File: src/rtl/core_if_fetch.sv
// Instruction fetch unit: owns the PC, issues word-aligned requests to instruction
// memory, pairs in-order responses with their PC and buffers them for the ID stage.
// Redirects from EX flush the buffer and turn in-flight responses into stale drops.
module core_if_fetch #(
  parameter logic [31:0] RESET_PC = 32'h8000_0000,
  parameter int unsigned DEPTH    = 2
) (
  input  logic        clk,
  input  logic        rst,
  // Fetch request channel
  output logic        o_ifu_req_valid,
  input  logic        i_ifu_req_ready,
  output logic [31:0] o_ifu_req_addr,
  // Fetch response channel (always accepted)
  input  logic        i_ifu_rsp_valid,
  input  logic [31:0] i_ifu_rsp_inst,
  input  logic        i_ifu_rsp_err,
  // Redirect from EX
  input  logic        i_redirect_valid,
  input  logic [31:0] i_redirect_pc,
  // Toward core_id_decode
  output logic        o_id_valid,
  input  logic        i_id_ready,
  output logic [31:0] o_id_inst,
  output logic [31:0] o_id_pc,
  output logic        o_id_err
);

  localparam int unsigned PtrW = (DEPTH > 1) ? $clog2(DEPTH) : 1;
  localparam int unsigned CntW = $clog2(DEPTH + 1);
  localparam logic [CntW:0] DepthW = (CntW + 1)'(DEPTH);

  // Architectural PC
  logic [31:0] pc_q, pc_d;

  // Pending-address queue: PCs of live requests, in issue order
  logic [31:0]     paq_q [DEPTH];
  logic [31:0]     paq_d [DEPTH];
  logic [PtrW-1:0] paq_wr_q, paq_wr_d;
  logic [PtrW-1:0] paq_rd_q, paq_rd_d;

  // Instruction buffer toward ID
  logic [31:0]     fifo_pc_q   [DEPTH];
  logic [31:0]     fifo_pc_d   [DEPTH];
  logic [31:0]     fifo_inst_q [DEPTH];
  logic [31:0]     fifo_inst_d [DEPTH];
  logic            fifo_err_q  [DEPTH];
  logic            fifo_err_d  [DEPTH];
  logic [PtrW-1:0] fifo_wr_q, fifo_wr_d;
  logic [PtrW-1:0] fifo_rd_q, fifo_rd_d;

  // Bookkeeping counters
  logic [CntW-1:0] live_q, live_d;  // outstanding requests whose data is wanted
  logic [CntW-1:0] drop_q, drop_d;  // outstanding requests orphaned by a redirect
  logic [CntW-1:0] cnt_q, cnt_d;    // buffer occupancy

  logic        req_fire;
  logic        rsp_keep;
  logic        id_pop;
  logic        buf_credit_ok;
  logic        out_credit_ok;
  logic [31:0] redirect_pc_aligned;
  logic [CntW:0] buf_claim;
  logic [CntW:0] out_claim;

  assign redirect_pc_aligned = i_redirect_pc & ~32'h3;

  // Request gating and handshake decode
  always_comb begin
    o_id_valid = (cnt_q != '0);
    id_pop     = o_id_valid & i_id_ready & ~i_redirect_valid;
    rsp_keep   = i_ifu_rsp_valid & (drop_q == '0);

    // A slot freed by this cycle's ID pop is already usable, which keeps the
    // stream at one instruction per cycle with a two-entry buffer.
    buf_claim     = {1'b0, live_q} + {1'b0, cnt_q} - (CntW + 1)'(id_pop);
    out_claim     = {1'b0, live_q} + {1'b0, drop_q};
    buf_credit_ok = (buf_claim < DepthW);
    out_credit_ok = (out_claim < DepthW);

    o_ifu_req_valid = ~rst & ~i_redirect_valid & buf_credit_ok & out_credit_ok;
    o_ifu_req_addr  = pc_q;
    req_fire        = o_ifu_req_valid & i_ifu_req_ready;
  end

  // Buffer head drives ID directly from storage, so it holds steady while stalled
  always_comb begin
    o_id_pc   = fifo_pc_q[fifo_rd_q];
    o_id_inst = fifo_inst_q[fifo_rd_q];
    o_id_err  = fifo_err_q[fifo_rd_q];
  end

  // Next-state: redirect flushes everything, otherwise issue / respond / pop
  always_comb begin
    pc_d        = pc_q;
    paq_d       = paq_q;
    paq_wr_d    = paq_wr_q;
    paq_rd_d    = paq_rd_q;
    fifo_pc_d   = fifo_pc_q;
    fifo_inst_d = fifo_inst_q;
    fifo_err_d  = fifo_err_q;
    fifo_wr_d   = fifo_wr_q;
    fifo_rd_d   = fifo_rd_q;
    live_d      = live_q;
    drop_d      = drop_q;
    cnt_d       = cnt_q;

    if (i_redirect_valid) begin
      pc_d      = redirect_pc_aligned;
      paq_wr_d  = '0;
      paq_rd_d  = '0;
      fifo_wr_d = '0;
      fifo_rd_d = '0;
      cnt_d     = '0;
      live_d    = '0;
      // Every live request becomes stale; a response landing now is one of them.
      drop_d    = drop_q + live_q - CntW'(i_ifu_rsp_valid);
    end else begin
      if (req_fire) begin
        paq_d[paq_wr_q] = pc_q;
        paq_wr_d        = paq_wr_q + PtrW'(1);
        pc_d            = pc_q + 32'd4;
      end

      if (i_ifu_rsp_valid) begin
        if (drop_q != '0) begin
          drop_d = drop_q - CntW'(1);
        end else begin
          fifo_pc_d[fifo_wr_q]   = paq_q[paq_rd_q];
          fifo_inst_d[fifo_wr_q] = i_ifu_rsp_inst;
          fifo_err_d[fifo_wr_q]  = i_ifu_rsp_err;
          fifo_wr_d              = fifo_wr_q + PtrW'(1);
          paq_rd_d               = paq_rd_q + PtrW'(1);
        end
      end

      if (id_pop) begin
        fifo_rd_d = fifo_rd_q + PtrW'(1);
      end

      live_d = live_q + CntW'(req_fire) - CntW'(rsp_keep);
      cnt_d  = cnt_q + CntW'(rsp_keep) - CntW'(id_pop);
    end
  end

  // State registers with synchronous reset
  always_ff @(posedge clk) begin
    if (rst) begin
      pc_q      <= RESET_PC;
      paq_wr_q  <= '0;
      paq_rd_q  <= '0;
      fifo_wr_q <= '0;
      fifo_rd_q <= '0;
      live_q    <= '0;
      drop_q    <= '0;
      cnt_q     <= '0;
      for (int unsigned i = 0; i < DEPTH; i++) begin
        paq_q[i]       <= '0;
        fifo_pc_q[i]   <= '0;
        fifo_inst_q[i] <= '0;
        fifo_err_q[i]  <= 1'b0;
      end
    end else begin
      pc_q        <= pc_d;
      paq_q       <= paq_d;
      paq_wr_q    <= paq_wr_d;
      paq_rd_q    <= paq_rd_d;
      fifo_pc_q   <= fifo_pc_d;
      fifo_inst_q <= fifo_inst_d;
      fifo_err_q  <= fifo_err_d;
      fifo_wr_q   <= fifo_wr_d;
      fifo_rd_q   <= fifo_rd_d;
      live_q      <= live_d;
      drop_q      <= drop_d;
      cnt_q       <= cnt_d;
    end
  end

endmodule

File: config.mk
export PLATFORM = ihp-sg13g2
export DESIGN_NAME = core_if_fetch
export DESIGN_NICKNAME = d
export VERILOG_FILES = /design/src/rtl/core_if_fetch.sv
export SDC_FILE = /design/constraint.sdc
export NUM_CORES = 1
export LEC_CHECK = 0
export BUFFER_PORTS_ARGS = -buffer_cell sg13g2_buf_2
export CORE_ASPECT_RATIO = 0.75
export CORE_MARGIN = 24
export CORE_UTILIZATION = 35
export DETAILED_ROUTE_END_ITERATION = 16
export PLACE_DENSITY_LB_ADDON = 0.25
export SLEW_MARGIN = 20
export SYNTH_ARGS = -nofsm -noshare
export SYNTH_HDL_FRONTEND = slang
export SYNTH_SLANG_ARGS = --single-unit
File: constraint.sdc
create_clock -name clk -period 1.35 [get_ports clk]
set_input_delay 0.27 -clock clk [delete_from_list [all_inputs] [get_ports clk]]
set_output_delay 0.27 -clock clk [all_outputs]
set_load 0.05 [all_outputs]
==> results of run 1 <==
layer usage:
layer / vias to the layer above / wire length [um]
Metal5: - / 0
Metal4: 0 / 547
Metal3: 85 / 24100
Metal2: 4606 / 25100
Metal1: 5581 / -
timing repair:
action | CTS | global route
pin swaps | 2 | 13
resized for setup | 37 | 56
setup buffers | 1 | 7
endpoints found under the setup margin | 65 | 114
placed cells by master, fill, tap and decap left out, drive strengths merged, types with 21 or more instances in the layout:
cell type | netlist | final
tiehi | 1 | 226
a21oi | 165 | 165
nor3 | 66 | 66
mux2 | 99 | 99
nor4 | 21 | 21
nand2 | 149 | 149
dfrbpq | 226 | 226
buf | 145 | 459
nor2 | 144 | 144
o21ai | 85 | 85
nand3 | 72 | 72
flip-flops by register name, summed over array words and instances (netlist names):
name and cells:
fifo_wr_q 1, o_ifu_req_addr 30, cnt_q 2, paq_rd_q 1
drop_q 2, fifo_rd_q 1, fifo_pc_q 60, paq_wr_q 1
live_q 2, fifo_err_q 2, paq_q 60, fifo_inst_q 64
cell families after synthesis:
family	after synthesis	share of synthesized area
compound gates	278	0.119
xor+xnor	10	0.00664
buf+inv	157	0.0726
flops	226	0.507
mux	99	0.0822
other cells	2	0.000664
simple gates	544	0.212
worst max-delay path: stages (launching register included):
cell	delay, ns
dfrbpq_2	0.21
buf_4	0.13
buf_4	0.12
mux2_1	0.18
buf_4	0.11
area by class of cell:
cell class,count,area share
Clock buffer,42,0.0670
Inverter,12,0.00230
Multi-Input combinational cell,931,0.325
Sequential cell,226,0.391
Tie cell,230,0.0587
Timing Repair Buffer,417,0.157
final timing paths:
kind                                           to  slack [ns]
hold reg to reg      fifo_inst_q[49]$_SDFFE_PP0P_        0.29
hold / removal       fifo_inst_q[21]$_SDFFE_PP0P_        0.19
setup / recovery                     o_id_inst[1]        0.07
setup reg to reg  o_ifu_req_addr[30]$_SDFFE_PP0P_        0.07
report_power, final:
| part | internal (mW) | switching, mW |
|---|---|---|
| Combinational | 0.674 | 1.05 |
| Clock | 4.52 | 2.17 |
| Sequential | 9.40 | 0.101 |
per-stage QoR:
stage	power (mW)	TNS, ns	hold WS (ns)
floorplan	10.6	-0.0364	0.277
global placement	11.2	-4.81	0.286
detailed placement	11.2	-8.19	0.290
CTS	18.0	0	0.134
global route	18.4	-0.118	0.153
finish	17.9	0	0.192
==> results.ini, run 1 <==
[worst_setup_path]
rr_worst_depth = 6
cp-end-kind = output port
worstSetupPathType = reg2out
r2r-start = o_ifu_req_addr[12]$_SDFFE_PP0P_
start_kind = register
crit_arrival_ns = 1.01
worst-path-max-fanout = 6
cp-startpoint = fifo_rd_q$_SDFFE_PP0P_
worstPathRequired_ns = 1.08

[finish]
multi_input_area_sq_um = 9240
fill_cells = 3656
design_area_sq_um = 28400
syn_to_final_growth_pct = 30.1
final_cells = 1858
drive_gt1_frac = 0.180
final_nets = 1927
register_area_sq_um = 11100
n_antenna_cell = 0
final_core_util = 0.466

[drt]
vias_per_cell = 5.53
detail_route.iter0.violations = 440
wirelength_um = 49800
final_antenna_net_count = 0
wl_per_cell_um = 26.8
first_pass_iters = 4
route.vias.total = 10300
detail_route.drc_violations = 0

[placement]
placed_cell_area_sq_um = 26000
dp.final_hpwl_um = 39100
io_buffers = 163
place_congestion = 0.520
dp.cells = 1808
dp_slack_ns = -0.286

[floorplan]
die_h_um = 264
rows = 56
die_x_um = 337
pin_count = 170
fp.coreArea_sq_um = 61100
start_util = 0.358
taps = 0
dieArea_sq_um = 89000

[logic_synthesis]
ys_top_cells_by_area = dfrbpq_1 (51%), mux2_1 (8.2%), a21oi_1 (6.8%), nand2_1 (4.9%), nor2_1 (4.8%)
synth_warnings = 1
syn_inst = 1316
ys_top_cells_by_count = dfrbpq_1 (226), a21oi_1 (164), nand2_1 (148)
syn_area_sq_um = 21900
avgSynthCellArea_sq_um = 16.6
synth_top_area_share = 0.507
yosysSeqAreaShare = 0.507
yosysUniqueCellTypes = 36
synth_ff_type = dfrbpq_1
ys_ff_latch = 226
synth.most_common_cell = dfrbpq_1
yosysTopAreaCell = dfrbpq_1

[timing]
layout_min_cycle_time_ns = 1.28
slew-limit-headroom = 0.906
finalMaxSlewViolations = 0
worstMarginPinSlew_ns = 0.236
fin_ws_ns = 0.0682
setup_viol = 0
skew_ns = 0.00418
finalCritPeriodShare = 0.949
rsz0062_at_grt = true
drv_fanout = 0
fmax_mhz = 780
hold_violations = 0

[grt]
busiest_layer = Metal2
antenna_found_initial = 0
globalRouteTotalUtil = 0.0728
grt_pass1_wl_um = 76200
metal2_usage = 0.163
metal3_usage = 0.131
grt_max_degree = 9
grt_pass1_vias = 11100
gr-usage-metal4 = 0.000193
grt-ovfl-total = 0

[pwr]
peakVddDrop_uv = 15900
p_per_area_nw_per_um2 = 630
leakagePower_nw = 2200

[clock_network]
htree_levels = 3
clock_path_buffers = 3
numCtsBuffers = 38
path_clk_slew_ns = 0.02
cts_num_sinks = 226
hold_buffers = 0
insertion_delay_ns = 0.26
cts_tree = done
cts_root_buffer = buf_16

[status]
status = complete, no violations

[min_path]
min_path_cells = 3
hold_start = i_ifu_rsp_inst[21]
hp-class = in2reg

[job]
drv_cap = 0

Power figures use the tool's default switching activity.
==> run 2, diff against run 1 <==
--- a/config.mk
+++ b/config.mk
@@ -5,7 +5,7 @@
 export SDC_FILE = /design/constraint.sdc
 export NUM_CORES = 1
 export LEC_CHECK = 0
-export BUFFER_PORTS_ARGS = -buffer_cell sg13g2_buf_2
+export BUFFER_PORTS_ARGS = -buffer_cell sg13g2_buf_1
 export CORE_ASPECT_RATIO = 0.75
 export CORE_MARGIN = 24
 export CORE_UTILIZATION = 35
==> constraint.sdc (replaced) <==
create_clock -name clk -period 1.3 [get_ports clk]
set_input_delay 0.26 -clock clk [delete_from_list [all_inputs] [get_ports clk]]
set_output_delay 0.26 -clock clk [all_outputs]
set_load 0.1 [all_outputs]
==> results.ini, run 2 (same netlist as run 1, synthesis figures left out) <==
[status]
status = complete, no violations

[grt]
grt_pass1_vias = 11200
grt-ovfl-total = 0
grt_max_degree = 9
antenna_found_initial = 0
grt_pass1_wl_um = 76400
globalRouteTotalUtil = 0.0733

[drt]
vias_per_cell = 5.57
wl_metal2_um = 25400
wirelength_um = 50100
metal3WireLength_um = 24000
final_antenna_net_count = 0
route.vias.total = 10400
wl_per_cell_um = 26.8
detail_route.iter0.violations = 513
route.metal4.wl_um = 690
first_pass_iters = 5
detail_route.drc_violations = 0

[clock_network]
numCtsBuffers = 38
cts_tree = done
path_clk_slew_ns = 0.02
clock_path_buffers = 3
insertion_delay_ns = 0.26
hold_buffers = 0
htree_levels = 3
cts_root_buffer = buf_16
cts_num_sinks = 226

[timing]
layout_min_cycle_time_ns = 1.26
setup_viol = 0
slew-limit-headroom = 0.907
rsz0062_at_grt = true
skew_ns = 0.00513
drv_fanout = 0
finalCritPeriodShare = 0.972
worstMarginPinSlew_ns = 0.233
fmax_mhz = 792
finalMaxSlewViolations = 0
hold_violations = 0

[placement]
dp.final_hpwl_um = 39500
io_buffers = 163
dp.cells = 1811
place_congestion = 0.521

[pwr]
total_power_mw = 19.1
peakVddDrop_uv = 12400
p_per_area_nw_per_um2 = 646
leakagePower_nw = 2170

[floorplan]
dieArea_sq_um = 89000
rows = 56
taps = 0
fp.coreArea_sq_um = 61100
die_x_um = 337
start_util = 0.358
pin_count = 170
die_h_um = 264

[finish]
n_antenna_cell = 0
largest_register = fifo_inst_q
register_area_sq_um = 11100
final_nets = 1938
syn_to_final_growth_pct = 35.7
final_cell_mix = tiehi (226), buf_1 (211), dfrbpq_1 (206), a21oi_1 (161), nand2_1 (148)
final_cells = 1869
final_common_cell = tiehi
fill_cells = 3565
largest_register_ff_count = 64
drive_gt1_frac = 0.171
reg_top3 = fifo_inst_q (64), fifo_pc_q (60), paq_q (60)
multi_input_area_sq_um = 9390

[worst_setup_path]
worstSetupPathType = reg2out
r2r_slack_ns = 0.06
crit_arrival_ns = 1.00
worstPathRequired_ns = 1.04
start_kind = register
rr_worst_depth = 6
cp-end-kind = output port
worst-path-max-fanout = 6

[job]
drv_cap = 0

[min_path]
min_path_cells = 3
hp-class = in2reg

run 2: stage by stage:
| stage | worst slack [ns] | area [sq um] | TNS (ns) | hold slack [ns] | util |
|---|---|---|---|---|---|
| after floorplan | -0.188 | 23700 | -1.83 | 0.277 | - |
| after global placement | -0.148 | 27100 | -18.83 | 0.284 | 0.444 |
| after detailed placement | -0.300 | 27100 | -23.61 | 0.288 | 0.445 |
| after CTS | -0.0212 | 29300 | -0.163 | 0.133 | 0.480 |
| after global routing | -0.0544 | 29700 | -1.77 | 0.143 | 0.486 |
| final | 0.0369 | 29700 | 0 | 0.178 | 0.486 |
run 2: power breakdown:
part / switching (mW) / internal [mW] / total (mW)
registers: 0.106 / 9.76 / 9.87
clock network: 2.23 / 4.70 / 6.93
logic: 1.47 / 0.869 / 2.34
total: 3.81 / 15.3 / 19.1
run 2: final cells by class:
| cell class | count | share of cell area |
|---|---|---|
| Inverter | 12 | 0.00220 |
| Tie cell | 230 | 0.0563 |
| Clock buffer | 42 | 0.0642 |
| Multi-Input combinational cell | 931 | 0.317 |
| Timing Repair Buffer | 428 | 0.186 |
| Sequential cell | 226 | 0.375 |
run 2: metal layers:
metal,part of all wire,GRT usage,vias up
Metal3,0.48,0.128,138
Metal1,-,-,5601
Metal2,0.51,0.168,4676
Metal4,0.014,0.00135,0
Metal5,0,0,-
run 2: repair_timing:
item	in CTS	in global routing
pin swaps	1	19
resized for setup	34	39
setup buffers	6	10
endpoints found under the setup margin	107	103
run 2: worst paths after layout:
check,start,to
min reg2reg,fifo_inst_q[61]$_SDFFE_PP0P_,fifo_inst_q[61]$_SDFFE_PP0P_
max reg2reg,o_ifu_req_addr[9]$_SDFFE_PP0P_,o_ifu_req_addr[30]$_SDFFE_PP0P_
max,fifo_rd_q$_SDFFE_PP0P_,o_id_inst[23]
min,i_ifu_rsp_inst[15],fifo_inst_q[47]$_SDFFE_PP0P_
run 2: critical path, stage by stage (launching register included):
cell,delay (ns)
dfrbpq_2,0.22
buf_8,0.11
buf_1,0.08
mux2_2,0.20
buf_8,0.12
==> run 3, diff against run 2 <==
--- a/config.mk
+++ b/config.mk
@@ -10,7 +10,7 @@
 export CORE_MARGIN = 24
 export CORE_UTILIZATION = 35
 export DETAILED_ROUTE_END_ITERATION = 16
-export PLACE_DENSITY_LB_ADDON = 0.25
+export PLACE_DENSITY = 0.58
 export SLEW_MARGIN = 20
 export SYNTH_ARGS = -nofsm -noshare
 export SYNTH_HDL_FRONTEND = slang
==> results.ini, run 3 (same netlist as run 1, synthesis figures left out) <==
[floorplan]
rows = 56
die_x_um = 337
pin_count = 170
dieArea_sq_um = 89000
taps = 0
die_h_um = 264
fp.coreArea_sq_um = 61100
start_util = 0.358

[timing]
layout_min_cycle_time_ns = 1.28
tns_ns = 0
hold_ws_ns = 0.177
rsz0062_at_grt = true
slew-limit-headroom = 0.831
worstMarginPinSlew_ns = 0.423
finalCritPeriodShare = 0.982
skew_ns = 0.00455
setup_viol = 0
hold_violations = 0
fmax_mhz = 783
finalMaxSlewViolations = 0
fin_ws_ns = 0.0228
drv_fanout = 0

[pwr]
total_power_mw = 19.1
p_int_mw = 15.3
switchingPower_mw = 3.81
pwr-share-clk = 0.362
p_per_area_nw_per_um2 = 647
seqPwrFrac = 0.516
leakagePower_nw = 2170
combPwrFrac = 0.122
peakVddDrop_uv = 15200
switching_share = 0.199

[min_path]
hp-class = in2reg

[drt]
first_pass_iters = 4
final_antenna_net_count = 0
route.metal4.wl_um = 680
detail_route.iter0.violations = 437
wirelength_um = 49900
wl_per_cell_um = 26.8
metal3WireLength_um = 24400
vias_per_cell = 5.61
wl_metal2_um = 24900
detail_route.drc_violations = 0
route.vias.total = 10400

[clock_network]
cts_tree = done
numCtsBuffers = 38
cts_num_sinks = 226
clock_path_buffers = 3
path_clk_slew_ns = 0.02
insertion_delay_ns = 0.26
htree_levels = 3
cts_root_buffer = buf_16

[finish]
final_cell_mix = tiehi (226), buf_1 (208), dfrbpq_1 (205), a21oi_1 (162), nand2_1 (147)
drive_gt1_frac = 0.170
final_nets = 1930
design_area_sq_um = 29600
fill_cells = 3565
syn_to_final_growth_pct = 35.4
largest_register = fifo_inst_q
reg_top3 = fifo_inst_q (64), fifo_pc_q (60), paq_q (60)
n_antenna_cell = 0
largest_register_ff_count = 64
final_common_cell = tiehi

[worst_setup_path]
crit_arrival_ns = 1.02
worstSetupPathType = reg2out
worstPathRequired_ns = 1.04
cp-end-kind = output port
start_kind = register
worst-path-max-fanout = 3

[grt]
globalRouteTotalUtil = 0.0731
grt_pass1_vias = 11100
grt_max_degree = 9
grt_pass1_wl_um = 76100
grt-ovfl-total = 0
antenna_found_initial = 0

[placement]
placed_cell_area_sq_um = 27100
dp.final_hpwl_um = 39200
io_buffers = 163
place_congestion = 0.527
dp_slack_ns = -0.153

[status]
status = complete, no violations

[job]
drv_cap = 0

## run 3: cell count changes in the layout (fill, tap and decap cells not counted), sizes merged
cell	before	now
buf	470	462
## run 3: final cells by class
class                      count  area, sq um  share of cell area
timing repair buffer         420         5470               0.185
clock buffer                  42         1910              0.0644
sequential                   226        11100               0.375
inverter                      12         65.3             0.00221
tie                          230         1670              0.0564
multi-input combinational    931         9370               0.317
## run 3: worst paths after layout
| path | endpoint | slack, ns | cells past startpoint | startpoint |
|---|---|---|---|---|
| worst max-delay path | o_ifu_req_valid | 0.02 | 6 | cnt_q[1]$_SDFF_PP0_ |
| worst min-delay path | fifo_inst_q[2]$_SDFFE_PP0P_ | 0.18 | 3 | i_ifu_rsp_inst[2] |
| worst max register to register | o_ifu_req_addr[17]$_SDFFE_PP0P_ | 0.04 | 9 | cnt_q[1]$_SDFF_PP0_ |
| worst min register to register | fifo_inst_q[8]$_SDFFE_PP0P_ | 0.29 | 2 | fifo_inst_q[8]$_SDFFE_PP0P_ |
## run 3: power by group through the flow
stage	registers [mW]	logic, mW	clock network, mW
2_1_floorplan	10.1	1.31	0
3_3_place_gp	9.94	2.28	0
3_5_place_dp	9.94	2.29	0
4_1_cts	9.87	2.32	7.00
5_1_grt	9.89	2.52	7.27
6_report	9.87	2.34	6.93
## run 3: stage by stage
stage,util,instances
6_report,0.485,1861
5_1_grt,0.485,1861
2_1_floorplan,-,1544
3_3_place_gp,0.444,1810
3_5_place_dp,0.444,1810
4_1_cts,0.479,1857
## run 3: worst max-delay path, stage by stage, from the launching register on
cell      delay (ns)
dfrbpq_2        0.18
or2_1           0.11
a21o_1          0.12
buf_2           0.09
nand2_2         0.03
and2_2          0.12
buf_16          0.10
## run 3: timing repair
action / CTS / global route
gates cloned: 0 / 0
hold buffers: 0 / 0
setup buffers: 5 / 5
endpoints found under the setup margin: 70 / 132
pin swaps: 3 / 26
gates resized for setup: 28 / 49
## run 3: per-layer routing
layer / part of all wire / global-route usage
Metal2: 0.50 / 0.165
Metal5: 0.000040 / 0
Metal4: 0.014 / 0.000289
Metal3: 0.49 / 0.130
